==> src/rtl/stopwatch_timer_core_pkg.sv <==
// Shared types and constants for the stopwatch timing core: state encoding,
// BCD digit bundle and the binary-to-BCD helper.
package stopwatch_timer_core_pkg;

  typedef enum logic [1:0] {
    StIdle   = 2'd0,
    StRun    = 2'd1,
    StAdjust = 2'd2,
    StDone   = 2'd3
  } state_e;

  localparam int unsigned DigitW = 4;
  localparam int unsigned SecMax = 59;

  typedef struct packed {
    logic [DigitW-1:0] min_t;
    logic [DigitW-1:0] min_o;
    logic [DigitW-1:0] sec_t;
    logic [DigitW-1:0] sec_o;
  } digits_t;

  // Two BCD digits for a binary value 0..99.
  function automatic logic [7:0] to_bcd(input logic [6:0] v);
    return {4'(v / 7'd10), 4'(v % 7'd10)};
  endfunction

endpackage

==> src/rtl/stopwatch_timer_core_if.sv <==
// Control inputs and display/status outputs of the stopwatch core.
// master drives the buttons/switches, slave is the core.
interface stopwatch_timer_core_if;
  logic       run_toggle;
  logic       adj_en;
  logic       adj_sel;
  logic       dir_down;
  logic       lap;
  logic [3:0] min_t;
  logic [3:0] min_o;
  logic [3:0] sec_t;
  logic [3:0] sec_o;
  logic       running;
  logic       done;
  logic       blank_sec;
  logic       blank_min;
  logic       lap_active;

  modport master (
    output run_toggle, adj_en, adj_sel, dir_down, lap,
    input  min_t, min_o, sec_t, sec_o, running, done, blank_sec, blank_min, lap_active
  );

  modport slave (
    input  run_toggle, adj_en, adj_sel, dir_down, lap,
    output min_t, min_o, sec_t, sec_o, running, done, blank_sec, blank_min, lap_active
  );
endinterface

==> src/rtl/stopwatch_timer_core_prescaler.sv <==
// Divide-by-DIV prescaler: one-cycle tick at terminal count, synchronous clear
// holds the count at zero.
module stopwatch_timer_core_prescaler #(
  parameter int unsigned DIV = 2
) (
  input  logic clk,
  input  logic rst,
  input  logic clear,
  output logic tick
);
  localparam int unsigned CntW = (DIV > 1) ? $clog2(DIV) : 1;
  localparam logic [CntW-1:0] Last = CntW'(DIV - 1);

  logic [CntW-1:0] cnt_q, cnt_d;

  assign tick = !clear && (cnt_q == Last);

  always_comb begin
    cnt_d = cnt_q + 1'b1;
    if (clear || tick) begin
      cnt_d = '0;
    end
  end

  always_ff @(posedge clk) begin
    if (rst) begin
      cnt_q <= '0;
    end else begin
      cnt_q <= cnt_d;
    end
  end
endmodule

==> src/rtl/stopwatch_timer_core.sv <==
// mm:ss stopwatch core: up/down count, DONE at 00:00, field adjust with blink, BCD out.
// Optional lap freeze is built only when STOPWATCH_LAP_CAPTURE_EN is defined.
module stopwatch_timer_core
  import stopwatch_timer_core_pkg::*;
#(
  parameter int unsigned CLK_HZ   = 100_000_000,
  parameter int unsigned TICK_HZ  = 1,
  parameter int unsigned ADJ_HZ   = 2,
  parameter int unsigned BLINK_HZ = 4,
  parameter int unsigned MAX_MIN  = 99
) (
  input logic                   clk,
  input logic                   btnR,
  stopwatch_timer_core_if.slave sw
);
  localparam logic [5:0] SecLast = 6'(SecMax);
  localparam logic [6:0] MinLast = 7'(MAX_MIN);

  state_e     state_q, state_d;
  logic [5:0] sec_q, sec_d;
  logic [6:0] min_q, min_d;
  logic       blink_q, blink_d;
  digits_t    live_q, live_d, shown;
  logic       in_run, in_adj, at_zero;
  logic       run_tick, adj_tick, blink_tick;

  assign in_run  = (state_q == StRun);
  assign in_adj  = (state_q == StAdjust);
  assign at_zero = (sec_q == '0) && (min_q == '0);

  stopwatch_timer_core_prescaler #(
    .DIV(CLK_HZ / TICK_HZ)
  ) u_run_pre (
    .clk  (clk),
    .rst  (btnR),
    .clear(!in_run),
    .tick (run_tick)
  );

  stopwatch_timer_core_prescaler #(
    .DIV(CLK_HZ / ADJ_HZ)
  ) u_adj_pre (
    .clk  (clk),
    .rst  (btnR),
    .clear(!in_adj),
    .tick (adj_tick)
  );

  stopwatch_timer_core_prescaler #(
    .DIV(CLK_HZ / (2 * BLINK_HZ))
  ) u_blink_pre (
    .clk  (clk),
    .rst  (btnR),
    .clear(!in_adj),
    .tick (blink_tick)
  );

  always_comb begin
    state_d = state_q;
    if (sw.adj_en) begin
      state_d = StAdjust;
    end else begin
      case (state_q)
        StIdle:   if (sw.run_toggle) state_d = StRun;
        StRun: begin
          if (sw.run_toggle) begin
            state_d = StIdle;
          end else if (run_tick && sw.dir_down && at_zero) begin
            state_d = StDone;
          end
        end
        StAdjust: state_d = StIdle;
        StDone:   if (sw.run_toggle) state_d = StIdle;
        default:  state_d = StIdle;
      endcase
    end
  end

  // A run tick is applied even when the state leaves RUN in the same cycle.
  always_comb begin
    sec_d = sec_q;
    min_d = min_q;
    if (in_run && run_tick) begin
      if (!sw.dir_down) begin
        if (sec_q == SecLast) begin
          sec_d = '0;
          min_d = (min_q == MinLast) ? '0 : min_q + 7'd1;
        end else begin
          sec_d = sec_q + 6'd1;
        end
      end else if (!at_zero) begin
        if (sec_q == '0) begin
          sec_d = SecLast;
          min_d = min_q - 7'd1;
        end else begin
          sec_d = sec_q - 6'd1;
        end
      end
    end else if (in_adj && adj_tick) begin
      if (sw.adj_sel) begin
        min_d = (min_q == MinLast) ? '0 : min_q + 7'd1;
      end else begin
        sec_d = (sec_q == SecLast) ? '0 : sec_q + 6'd1;
      end
    end
  end

  assign blink_d = in_adj ? (blink_q ^ blink_tick) : 1'b0;
  assign live_d  = {to_bcd(min_q), to_bcd({1'b0, sec_q})};

  always_ff @(posedge clk) begin
    if (btnR) begin
      state_q <= StIdle;
      sec_q   <= '0;
      min_q   <= '0;
      blink_q <= 1'b0;
      live_q  <= '0;
    end else begin
      state_q <= state_d;
      sec_q   <= sec_d;
      min_q   <= min_d;
      blink_q <= blink_d;
      live_q  <= live_d;
    end
  end

`ifdef STOPWATCH_LAP_CAPTURE_EN
  digits_t lap_q, lap_d;
  logic    lap_act_q, lap_act_d;

  // Freeze only while staying in RUN; any exit from RUN drops the freeze.
  always_comb begin
    lap_d     = lap_q;
    lap_act_d = 1'b0;
    if (in_run && (state_d == StRun)) begin
      lap_act_d = lap_act_q;
      if (sw.lap) begin
        lap_act_d = !lap_act_q;
        if (!lap_act_q) begin
          lap_d = live_q;
        end
      end
    end
  end

  always_ff @(posedge clk) begin
    if (btnR) begin
      lap_q     <= '0;
      lap_act_q <= 1'b0;
    end else begin
      lap_q     <= lap_d;
      lap_act_q <= lap_act_d;
    end
  end

  assign shown         = lap_act_q ? lap_q : live_q;
  assign sw.lap_active = lap_act_q;
`else
  logic unused_lap;
  assign unused_lap    = sw.lap;
  assign shown         = live_q;
  assign sw.lap_active = 1'b0;
`endif

  assign sw.min_t     = shown.min_t;
  assign sw.min_o     = shown.min_o;
  assign sw.sec_t     = shown.sec_t;
  assign sw.sec_o     = shown.sec_o;
  assign sw.running   = in_run;
  assign sw.done      = (state_q == StDone);
  assign sw.blank_sec = blink_q && in_adj && !sw.adj_sel;
  assign sw.blank_min = blink_q && in_adj && sw.adj_sel;
endmodule
==> src/flat_wrapper.sv <==
// flat-port wrapper written by rule: the top's interface ports become plain ports
module stopwatch_timer_core_flat import stopwatch_timer_core_pkg::*;
#(
  parameter int unsigned CLK_HZ   = 100_000_000,
  parameter int unsigned TICK_HZ  = 1,
  parameter int unsigned ADJ_HZ   = 2,
  parameter int unsigned BLINK_HZ = 4,
  parameter int unsigned MAX_MIN  = 99
)
  (clk, btnR, sw_run_toggle, sw_adj_en, sw_adj_sel, sw_dir_down, sw_lap, sw_min_t, sw_min_o, sw_sec_t, sw_sec_o, sw_running, sw_done, sw_blank_sec, sw_blank_min, sw_lap_active);
  stopwatch_timer_core_if sw_i ();
  input logic clk;
  input logic btnR;
  input wire logic [$bits(sw_i.run_toggle)-1:0] sw_run_toggle;
  input wire logic [$bits(sw_i.adj_en)-1:0] sw_adj_en;
  input wire logic [$bits(sw_i.adj_sel)-1:0] sw_adj_sel;
  input wire logic [$bits(sw_i.dir_down)-1:0] sw_dir_down;
  input wire logic [$bits(sw_i.lap)-1:0] sw_lap;
  output wire logic [$bits(sw_i.min_t)-1:0] sw_min_t;
  output wire logic [$bits(sw_i.min_o)-1:0] sw_min_o;
  output wire logic [$bits(sw_i.sec_t)-1:0] sw_sec_t;
  output wire logic [$bits(sw_i.sec_o)-1:0] sw_sec_o;
  output wire logic [$bits(sw_i.running)-1:0] sw_running;
  output wire logic [$bits(sw_i.done)-1:0] sw_done;
  output wire logic [$bits(sw_i.blank_sec)-1:0] sw_blank_sec;
  output wire logic [$bits(sw_i.blank_min)-1:0] sw_blank_min;
  output wire logic [$bits(sw_i.lap_active)-1:0] sw_lap_active;
  assign sw_i.run_toggle = sw_run_toggle;
  assign sw_i.adj_en = sw_adj_en;
  assign sw_i.adj_sel = sw_adj_sel;
  assign sw_i.dir_down = sw_dir_down;
  assign sw_i.lap = sw_lap;
  assign sw_min_t = sw_i.min_t;
  assign sw_min_o = sw_i.min_o;
  assign sw_sec_t = sw_i.sec_t;
  assign sw_sec_o = sw_i.sec_o;
  assign sw_running = sw_i.running;
  assign sw_done = sw_i.done;
  assign sw_blank_sec = sw_i.blank_sec;
  assign sw_blank_min = sw_i.blank_min;
  assign sw_lap_active = sw_i.lap_active;
  stopwatch_timer_core #(.CLK_HZ(CLK_HZ), .TICK_HZ(TICK_HZ), .ADJ_HZ(ADJ_HZ), .BLINK_HZ(BLINK_HZ), .MAX_MIN(MAX_MIN)) u_core (.clk(clk), .btnR(btnR), .sw(sw_i));
endmodule
==> config.mk <==
export PLATFORM = asap7
export DESIGN_NAME = stopwatch_timer_core_flat
export DESIGN_NICKNAME = d
export VERILOG_FILES = /design/src/rtl/stopwatch_timer_core_pkg.sv /design/src/rtl/stopwatch_timer_core_if.sv /design/src/rtl/stopwatch_timer_core_prescaler.sv /design/src/rtl/stopwatch_timer_core.sv /design/src/flat_wrapper.sv
export SDC_FILE = /design/constraint.sdc
export NUM_CORES = 1
export LEC_CHECK = 0
export BUFFER_PORTS_ARGS = -buffer_cell BUFx2_ASAP7_75t_R
export CORE_ASPECT_RATIO = 1.25
export CORE_MARGIN = 3
export CORE_UTILIZATION = 27
export CORNER = WC
export CTS_CLUSTER_DIAMETER = 5
export DETAILED_ROUTE_END_ITERATION = 6
export GPL_ROUTABILITY_DRIVEN = 0
export GPL_TIMING_DRIVEN = 0
export PLACE_DENSITY_LB_ADDON = 0.1
export SYNTH_ARGS = -nofsm -noshare
export SYNTH_HDL_FRONTEND = slang
export SYNTH_HIERARCHICAL = 1
export SYNTH_MINIMUM_KEEP_SIZE = 0
export SYNTH_SLANG_ARGS = --single-unit
==> constraint.sdc <==
# times in ps, capacitances in fF
create_clock -name clk -period 1770 [get_ports clk]
set_input_delay 354 -clock clk [delete_from_list [all_inputs] [get_ports clk]]
set_output_delay 354 -clock clk [all_outputs]
set_load 2 [all_outputs]
==> reports/metrics.cfg, run 1 <==
[flow_run]
max-cap-violations = 0

[synth]
synth_ff_type = DFFHQNx1
syn_avg_cell_area_um2 = 0.124
ys_seq_elements = 108
syn_inst = 729
synthDistinctLibCells = 39
async_reset_ff_frac = 0
synth_area_um2 = 90.3
yosys_warnings = 36
synth_seq_area_share = 0.349

[finish]
final_nets = 772
utilization = 0.303
final_common_cell = DFFHQNx1
layout-area-overhead-vs-synth_pct = 9.30
layout.cells.most_common_list = DFFHQNx1, AND3x1, NAND2x1, BUFx2, INVx1
drive_above_1_share = 0.300
insertedDiodeCount = 0

[drt]
post_drt_wl_per_cell_um = 2.10
dr_wl_m3_um = 979
wl_mm = 1.93
m2Wirelength_um = 835
first_pass_iters = 4
viasPerCell = 6.89
drc_errors = 0
dr.first_iter.drc_count = 126
wl_m4_um = 72
postRouteAntennaNets = 0
vias = 6327

[setup_path]
crit_slowest_cell = OR3x1
crit_family = buffers and inverters
cp_max_fo = 3
cp-start-kind = input port
cp_num_buf_inv = 3
cpPeakStageDelay_ps = 48
cp_common_cell = BUFx2
r2r_setup_slack_ps = 973
setup.worst_path.start = sw_adj_sel
end_kind = primary output
path_class = input port to primary output
path_cells = BUFx2, OR3x1, INVx1, BUFx2
worstPathRequired_ps = 1416
arrival_ps = 480
regToRegStartpoint = u_core/state_q[1]

[timing]
clock_skew_ps = 11.0
setup_violations = 0
drv_slew = 0
grt_setup_unrepaired = no
setup_tns_ps = 0
period_share = 0.471
holdWs_ps = 98.2
fin_crit_ps = 834
fmax_mhz = 1200
relSlewSlack = 0.628
finalHoldViolCount = 0
worst_pin_slew_ps = 119
final.setup.worst_slack_ps = 936

[floorplanning]
coreArea_um2 = 326
die_x_um = 22.4
std_cell_rows = 74
pin_count = 28
die_h_um = 26.4
initial_utilization = 0.277
dieArea_um2 = 591

[power_and_ir_drop]
powerDensity_nw_per_um2 = 1000
peakVddDrop_uv = 356
p_leak_nw = 1360

[clock_tree]
h-tree-depth = 3
clock_path_buffers = 2
cts_setup_buffers = 0
hold_buffers = 0
cts.sinks = 108
numCtsBuffers = 9
cts.clk_slew.worst_paths_ps = 54
clkLatencyLatePin_ps = 105
tritoncts = built
cts_resized = 0
clockRootBuffer = BUFx4

[worst_hold_path]
holdCritStartpoint = u_core/u_blink_pre/cnt_q[4]
min_path_type = flop to flop

[grt]
grt_max_degree = 19
grt_overflow_total = 0
grt_pass1_wl_mm = 3.08
grt_pass1_vias = 6049
gr-usage-all-layers = 0.0393

[placed_design]
hpwl_mm = 1.43
portBuffers = 24
dpl_worst_slack_ps = 930

[run_status]
status = completed

-- synthesized netlist by cell type (2+ instances only) --
cell type	n	area, µm²
AND2x2	37	3.24
AND3x1	76	6.65
AND3x2	2	0.204
AND4x1	13	1.33
AND5x1	6	0.700
AO21x1	19	1.66
AO221x1	3	0.437
AO22x1	2	0.262
AO32x1	9	1.05
AOI211x1	6	1.05
AOI21x1	8	0.933
AOI221x1	2	0.408
BUFx2	41	2.99
BUFx3	6	0.525
BUFx6f	10	1.46
DFFHQNx1	108	31.5
INVx1	56	2.45
MAJx2	3	0.394
NAND2x1	67	5.86
NAND3x1	2	0.321
NOR2x1	27	2.36
NOR3x1	2	0.321
OA211x2	22	2.57
OA21x2	17	1.74
OA31x2	2	0.437
OAI21x1	25	2.92
OR2x2	25	2.19
OR2x4	2	0.233
OR3x1	50	4.37
OR4x1	44	4.49
OR5x1	10	1.17
XNOR2x2	9	1.44
XOR2x2	12	1.92
-- report_power, final --
part           switching, mW  total, mW  internal, mW  leakage (nW)
Clock                 0.0209     0.0387        0.0178          43.0
Combinational        0.00163    0.00355      0.000871          1040
Sequential          0.000112     0.0569        0.0565           271
Total                 0.0226     0.0991        0.0752          1360
-- registers in the layout, summed over array words and instances, names as in the netlist, 2 cells and up --
name / flops
u_core/min_q: 7
u_core/sec_q: 6
u_core/state_q: 2
u_core/sw.min_o: 4
u_core/sw.min_t: 4
u_core/sw.sec_o: 4
u_core/sw.sec_t: 3
u_core/u_adj_pre/cnt_q: 26
u_core/u_blink_pre/cnt_q: 24
u_core/u_run_pre/cnt_q: 27
-- worst paths after layout --
kind	to	cells past startpoint
worst max-delay path	sw_blank_sec	4
worst min-delay path	u_core/u_blink_pre/cnt_q[4]	2
worst max register to register	u_core/min_q[2]	16
worst min register to register	u_core/u_blink_pre/cnt_q[4]	2
-- stage by stage --
step	instance area, µm²	std cells	power, mW
2_1_floorplan	90.3	730	0.0622
3_3_place_gp	96.4	902	0.0630
3_5_place_dp	96.4	902	0.0630
4_1_cts	98.7	918	0.100
5_1_grt	98.7	918	0.102
6_report	98.7	918	0.0991
-- worst min-delay path: cells and delay by family, from the launching register on --
| kind | cells | cell delay [ps] |
|---|---|---|
| simple gates | 2 | 39 |
| flops | 1 | 88 |
-- cells by family after synthesis --
family / count (synthesis) / synth area share
simple gates: 364 / 0.372
buf+inv: 114 / 0.0828
fa+ha+maj: 3 / 0.00436
xor+xnor: 22 / 0.0392
other cells: 1 / 0.000484
flops: 108 / 0.349
compound gates: 117 / 0.152
-- metal layers --
| metal | global-route usage | vias up |
|---|---|---|
| M1 | - | 2622 |
| M2 | 0.0880 | 3475 |
| M3 | 0.0815 | 198 |
| M4 | 0.00892 | 30 |
| M5 | 0.0108 | 2 |
| M6 | 0 | 0 |
| M7 | 0 | - |
-- layout make-up --
cell class | instances | area [µm²]
Timing Repair Buffer | 24 | 1.75
Fill cell | 1517 | 227
Clock inverter | 4 | 0.423
Tap cell | 148 | 4.32
Inverter | 57 | 2.51
Tie cell | 2 | 0.0875
Sequential cell | 108 | 31.5
Multi-Input combinational cell | 506 | 51.3
Buffer | 57 | 4.97
Clock buffer | 12 | 1.87
Power figures use the tool's default switching activity.
==> run 2, diff against run 1 <==
==> constraint.sdc (replaced) <==
# times in ps, capacitances in fF
create_clock -name clk -period 810 [get_ports clk]
set_input_delay 162 -clock clk [delete_from_list [all_inputs] [get_ports clk]]
set_output_delay 162 -clock clk [all_outputs]
set_load 2 [all_outputs]
==> run 2 against run 1 <==
Sequential share of layout area about the same. Clock power increased by 120%. Die area unchanged. Total power increased by 120%. Critical path type is now flop to flop.
==> reports/metrics.cfg, run 2 (synthesis results as in run 1) <==
[run_status]
status = completed  ; unchanged

[floorplanning]
coreArea_um2 = 326  ; unchanged
pin_count = 28  ; unchanged
std_cell_rows = 74  ; unchanged
initial_utilization = 0.277  ; unchanged
die_x_um = 22.4  ; unchanged
dieArea_um2 = 591  ; unchanged
die_h_um = 26.4  ; unchanged

[timing]
fin_crit_ps = 784
grt_setup_unrepaired = no  ; unchanged
worst_pin_slew_ps = 119  ; unchanged
period_share = 0.968
setup_violations = 0  ; unchanged
final.setup.worst_slack_ps = 25.7  ; was 936 ps
finalHoldViolCount = 0  ; unchanged
drv_slew = 0  ; unchanged
fmax_mhz = 1280
clock_skew_ps = 11.0  ; unchanged
setup_tns_ps = 0  ; unchanged
relSlewSlack = 0.628  ; unchanged
holdWs_ps = 87.9  ; was 98.2 ps

[clock_tree]
cts_resized = 0  ; unchanged
cts_setup_buffers = 0  ; unchanged
clockRootBuffer = BUFx4  ; unchanged
tritoncts = built  ; unchanged
cts.sinks = 108  ; unchanged
hold_buffers = 0  ; unchanged
clkLatencyLatePin_ps = 105  ; about the same
cts.clk_slew.worst_paths_ps = 52  ; was 54 ps
h-tree-depth = 3  ; unchanged
numCtsBuffers = 9  ; unchanged
clock_path_buffers = 2  ; unchanged

[drt]
vias = 6327  ; unchanged
dr.first_iter.drc_count = 126  ; unchanged
first_pass_iters = 4  ; unchanged
wl_mm = 1.93  ; unchanged
drc_errors = 0  ; unchanged
viasPerCell = 6.89  ; unchanged
post_drt_wl_per_cell_um = 2.10  ; unchanged
postRouteAntennaNets = 0  ; unchanged

[finish]
layout-area-overhead-vs-synth_pct = 9.32  ; was 9.30%
reg.largest.list = u_core/u_run_pre/cnt_q x27, u_core/u_adj_pre/cnt_q x26, u_core/u_blink_pre/cnt_q x24  ; unchanged
layout.cells.most_common_list = DFFHQNx1, AND3x1, NAND2x1, BUFx2, INVx1  ; unchanged
design_area_um2 = 98.7  ; about the same
top_register = u_core/u_run_pre/cnt_q  ; unchanged
final_nets = 772  ; unchanged
drive_above_1_share = 0.301  ; was 0.300
final_common_cell = DFFHQNx1  ; unchanged
largest_register_ffs = 27  ; unchanged
insertedDiodeCount = 0  ; unchanged

[setup_path]
cp_common_cell = INVx1  ; was BUFx2
path_class = flop to flop  ; was input port to primary output
endpoint = u_core/min_q[2]  ; was sw_blank_sec
worstPathRequired_ps = 913  ; was 1416 ps
arrival_ps = 887  ; was 480 ps
cp-start-kind = flop  ; was input port
setup.worst_path.start = u_core/state_q[1]  ; was sw_adj_sel
ff2ff_path_depth = 16  ; unchanged
cpPeakStageDelay_ps = 82  ; was 48 ps
r2r_setup_slack_ps = 26  ; was 973 ps
rr_endpoint = u_core/min_q[2]  ; unchanged
end_kind = flop  ; was primary output
regToRegStartpoint = u_core/state_q[1]  ; unchanged
path_cells = BUFx2, INVx2, AND2x2, INVx1, INVx1, AND4x1, AND4x1, AND5x1, INVx1, OR4x1, AO32x1, OR2x2, BUFx6f, OR4x1, OA211x2, BUFx3  ; was BUFx2, OR3x1, INVx1, BUFx2
crit_slowest_cell = DFFHQNx1  ; was OR3x1
cp_max_fo = 10  ; was 3

[grt]
grt_pass1_wl_mm = 3.08  ; unchanged
grtUsagem4 = 0.00892  ; unchanged
grt_overflow_total = 0  ; unchanged
gr-usage-all-layers = 0.0393  ; unchanged
busiest_layer = M2  ; unchanged
use_m2 = 0.0880  ; unchanged
use_m3 = 0.0815  ; unchanged
grt_max_degree = 19  ; unchanged
grt_pass1_vias = 6049  ; unchanged

[power_and_ir_drop]
p_leak_nw = 1360  ; about the same
p_total_uw = 215  ; was 99.1 µW
peakVddDrop_uv = 776  ; was 356 µV
powerDensity_nw_per_um2 = 2180  ; was 1000 nW/µm²

[placed_design]
dpl_worst_slack_ps = 21.8  ; was 930 ps
hpwl_mm = 1.43  ; unchanged
dpl_cell_area_um2 = 96.4  ; unchanged
portBuffers = 24  ; unchanged

[flow_run]
max-cap-violations = 0  ; unchanged

[worst_hold_path]
min_path_type = input port to flop  ; was flop to flop

-- run 2: cell type report --
class                      count  area (µm²)
fill                        1516         227
multi-input combinational    506        51.3
buffer                        57        4.97
clock buffer                  12        1.87
timing repair buffer          24        1.75
clock inverter                 4       0.423
inverter                      57        2.52
tie                            2      0.0875
tap                          148        4.32
sequential                   108        31.5
-- run 2: critical path, delay by kind of cell (launching register included) --
kind	cells	cell delay, ps
simple gates	7	364
flops	1	82
buf+inv	7	210
compound gates	2	125
-- run 2: worst min-delay path by stage --
stage	from	to	slack [ps]	depth (start not counted)
after CTS	sw_adj_en	u_core/state_q[0]	83	3
after detailed placement	u_core/u_run_pre/cnt_q[7]	u_core/u_run_pre/cnt_q[7]	98	2
final	sw_adj_en	u_core/state_q[0]	88	3
after global placement	u_core/u_run_pre/cnt_q[15]	u_core/u_run_pre/cnt_q[15]	97	2
after global routing	sw_adj_en	u_core/state_q[0]	81	3
after floorplan	u_core/u_run_pre/cnt_q[7]	u_core/u_run_pre/cnt_q[7]	94	2
-- run 2: through the flow --
step	util	cells
2_1_floorplan	-	730
3_3_place_gp	0.296	902
3_5_place_dp	0.296	902
4_1_cts	0.303	918
5_1_grt	0.303	918
6_report	0.303	918
-- run 2: where the power goes --
part	leakage, nW	total [mW]	switching, mW	internal (mW)
Clock	43.0	0.0845	0.0456	0.0389
Sequential	271	0.124	0.000245	0.123
Combinational	1040	0.00654	0.00359	0.00191
-- run 2: routing by layer --
layer  share of wire  routed length (µm)  vias up
M1                 -                   -     2622
M2              0.43                 835     3475
M3              0.51                 979      198
M4             0.037                  72       30
M5             0.022                  42        2
M6                 0                   0        0
M7                 0                   0        -
==> run 3, diff against run 2 <==
--- a/config.mk
+++ b/config.mk
@@ -8,11 +8,11 @@
 export BUFFER_PORTS_ARGS = -buffer_cell BUFx2_ASAP7_75t_R
 export CORE_ASPECT_RATIO = 1.25
 export CORE_MARGIN = 3
-export CORE_UTILIZATION = 27
+export CORE_UTILIZATION = 55
 export CORNER = WC
+export CTS_BUF_LIST = BUFx16f_ASAP7_75t_R
 export CTS_CLUSTER_DIAMETER = 5
 export DETAILED_ROUTE_END_ITERATION = 6
-export GPL_ROUTABILITY_DRIVEN = 0
 export GPL_TIMING_DRIVEN = 0
 export PLACE_DENSITY_LB_ADDON = 0.1
 export SYNTH_ARGS = -nofsm -noshare
==> run 3 against run 2 <==
Total power is 16% higher. Clock power increased by 38%. Setup slack improved by 9.2 ps. Largest power group unchanged. Sequential share of layout area about the same. Fmax rose by 1.2%. Final cell count is 4.8% lower. Register-to-register slack better by 9 ps. Worst hold slack better by 9.0 ps. Critical path depth is the same.
==> reports/metrics.cfg, run 3 (synthesis results as in run 1) <==
[run_status]
status = completed  ; unchanged

[drt]
post_drt_wl_per_cell_um = 1.92  ; was 2.10 µm
routed.top_layer = M5
postRouteAntennaNets = 0  ; unchanged
dr.first_iter.drc_count = 144  ; was 126
m2Wirelength_um = 645  ; was 835 µm
drc_errors = 0  ; unchanged
viasPerCell = 7.37  ; was 6.89
dr_wl_m3_um = 888  ; was 979 µm
first_pass_iters = 4  ; unchanged
wl_mm = 1.68  ; was 1.93 mm
wl_m4_um = 123  ; was 72 µm
vias = 6439  ; was 6327

[setup_path]
endpoint = u_core/min_q[6]  ; was u_core/min_q[2]
crit_slowest_cell = DFFHQNx1  ; unchanged
rr_endpoint = u_core/min_q[6]  ; was u_core/min_q[2]
path_cells = BUFx2, INVx2, AND2x2, INVx1, INVx1, AND4x1, AND4x1, AND5x1, INVx1, OR4x1, AO32x1, OR2x2, BUFx6f, OR4x1, OA211x2, BUFx6f  ; was BUFx2, INVx2, AND2x2, INVx1, INVx1, AND4x1, AND4x1, AND5x1, INVx1, OR4x1, AO32x1, OR2x2, BUFx6f, OR4x1, OA211x2, BUFx3
r2r_setup_slack_ps = 35  ; was 26 ps
path_class = flop to flop  ; unchanged
ff2ff_path_depth = 16  ; unchanged
worstPathRequired_ps = 872  ; was 913 ps
setup.worst_path.start = u_core/state_q[1]  ; unchanged
arrival_ps = 837  ; was 887 ps
regToRegStartpoint = u_core/state_q[1]  ; unchanged
cp_common_cell = INVx1  ; unchanged
cp_max_fo = 10  ; unchanged
cp-start-kind = flop  ; unchanged
end_kind = flop  ; unchanged
cpPeakStageDelay_ps = 72  ; was 82 ps

[finish]
drive_above_1_share = 0.300  ; was 0.301
design_area_um2 = 98.8  ; was 98.7 µm²
largest_register_ffs = 27  ; unchanged
final_common_cell = DFFHQNx1  ; unchanged
insertedDiodeCount = 0  ; unchanged
reg.largest.list = u_core/u_run_pre/cnt_q x27, u_core/u_adj_pre/cnt_q x26, u_core/u_blink_pre/cnt_q x24  ; unchanged
layout.cells.most_common_list = DFFHQNx1, AND3x1, NAND2x1, BUFx2, INVx1  ; unchanged
top_register = u_core/u_run_pre/cnt_q  ; unchanged
layout-area-overhead-vs-synth_pct = 9.42  ; was 9.32%
final_nets = 772  ; unchanged

[grt]
gr-usage-all-layers = 0.0565  ; was 0.0393
grt_max_degree = 18  ; was 19
grt_pass1_vias = 5891  ; was 6049
grt_pass1_wl_mm = 2.73  ; was 3.08 mm
grt_overflow_total = 0  ; unchanged

[timing]
relSlewSlack = 0.600  ; was 0.628
drv_slew = 0  ; unchanged
setup_violations = 0  ; unchanged
setup_tns_ps = 0  ; unchanged
period_share = 0.957  ; was 0.968
worst_pin_slew_ps = 128  ; was 119 ps
clock_skew_ps = 6.48  ; was 11.0 ps
fmax_mhz = 1290  ; was 1280 MHz
grt_setup_unrepaired = no  ; unchanged
fin_crit_ps = 775  ; was 784 ps
finalHoldViolCount = 0  ; unchanged

[placed_design]
hpwl_mm = 1.25  ; was 1.43 mm
gp_congestion = 0.536
dpl_cell_area_um2 = 95.1  ; was 96.4 µm²
portBuffers = 24  ; unchanged

[clock_tree]
cts_setup_buffers = 0  ; unchanged
tritoncts = built  ; unchanged
clkLatencyLatePin_ps = 68  ; was 105 ps
clockRootBuffer = BUFx16f  ; was BUFx4
cts.clk_slew.worst_paths_ps = 19  ; was 52 ps
h-tree-depth = 3  ; unchanged
clock_path_buffers = 2  ; unchanged
numCtsBuffers = 9  ; unchanged
cts.sinks = 108  ; unchanged

[power_and_ir_drop]
powerDensity_nw_per_um2 = 2520  ; was 2180 nW/µm²
p_leak_nw = 1390  ; was 1360 nW
peakVddDrop_uv = 1110  ; was 776 µV

[flow_run]
max-cap-violations = 0  ; unchanged

[floorplanning]
dieArea_um2 = 355  ; was 591 µm²
pin_count = 28  ; unchanged
die_x_um = 17.5  ; was 22.4 µm
initial_utilization = 0.564  ; was 0.277
die_h_um = 20.3  ; was 26.4 µm
std_cell_rows = 52  ; was 74
coreArea_um2 = 160  ; was 326 µm²

[worst_hold_path]
min_path_type = flop to flop  ; was input port to flop

-- run 3: cell types whose count changed in the layout (fill, tap and decap cells not counted), sizes merged --
cell	delta
BUF	-2
INV	+2
-- run 3: per-stage QoR --
step | util | worst slack, ps | hold WS (ps) | cells | power (mW)
floorplan | - | 76.5 | 93.7 | 730 | 0.134
global placement | 0.595 | 34.0 | 97.0 | 858 | 0.136
detailed placement | 0.595 | 31.5 | 96.1 | 858 | 0.136
CTS | 0.617 | 22.1 | 97.1 | 874 | 0.250
global route | 0.617 | 6.94 | 99.3 | 874 | 0.255
finish | 0.617 | 34.9 | 97.0 | 874 | 0.249
-- run 3: where the power goes --
part	switching (mW)	internal [mW]	total, mW
registers	0.000242	0.125	0.126
clock network	0.0483	0.0686	0.117
logic	0.00333	0.00191	0.00628
-- run 3: what timing repair did --
action,4_1_cts,5_1_grt
setup endpoints to repair,0,2
resized for setup,0,1
hold buffers,0,0
endpoints found under the hold margin,0,0
-- run 3: metal layers --
metal  track usage  vias up
M4          0.0173       20
M3           0.121      296
M1               -     2622
M6               0        0
M5          0.0112        0
M7               0        -
M2           0.122     3501
-- run 3: how the worst min path moves through the flow --
stage / to / depth (start not counted) / slack (ps) / from
floorplan: u_core/u_run_pre/cnt_q[7] / 2 / 94 / u_core/u_run_pre/cnt_q[7]
global placement: u_core/u_run_pre/cnt_q[2] / 2 / 97 / u_core/u_run_pre/cnt_q[2]
detailed placement: u_core/u_run_pre/cnt_q[7] / 2 / 96 / u_core/u_run_pre/cnt_q[7]
CTS: u_core/u_run_pre/cnt_q[7] / 2 / 97 / u_core/u_run_pre/cnt_q[7]
global route: u_core/u_run_pre/cnt_q[15] / 2 / 99 / u_core/u_run_pre/cnt_q[15]
finish: u_core/u_run_pre/cnt_q[7] / 2 / 97 / u_core/u_run_pre/cnt_q[7]
-- run 3: layout make-up --
type	count	area (µm²)
flip-flops and latches	108	31.5
clock buffers	10	3.21
inverters	57	2.52
plain buffers	57	4.97
repair buffers	24	1.75
multi-input cells	506	51.3
tie cells	2	0.0875
clock inverters	6	0.452
fillers	819	61.2
well taps	104	3.03
-- run 3: critical path: cells and delay by family, from the launching register on --
family	cells	cell delay [ps]
and+or+nand+nor	7	368
DFF	1	72
AOI/OAI and AO/OA	2	124
buffers and inverters	7	204
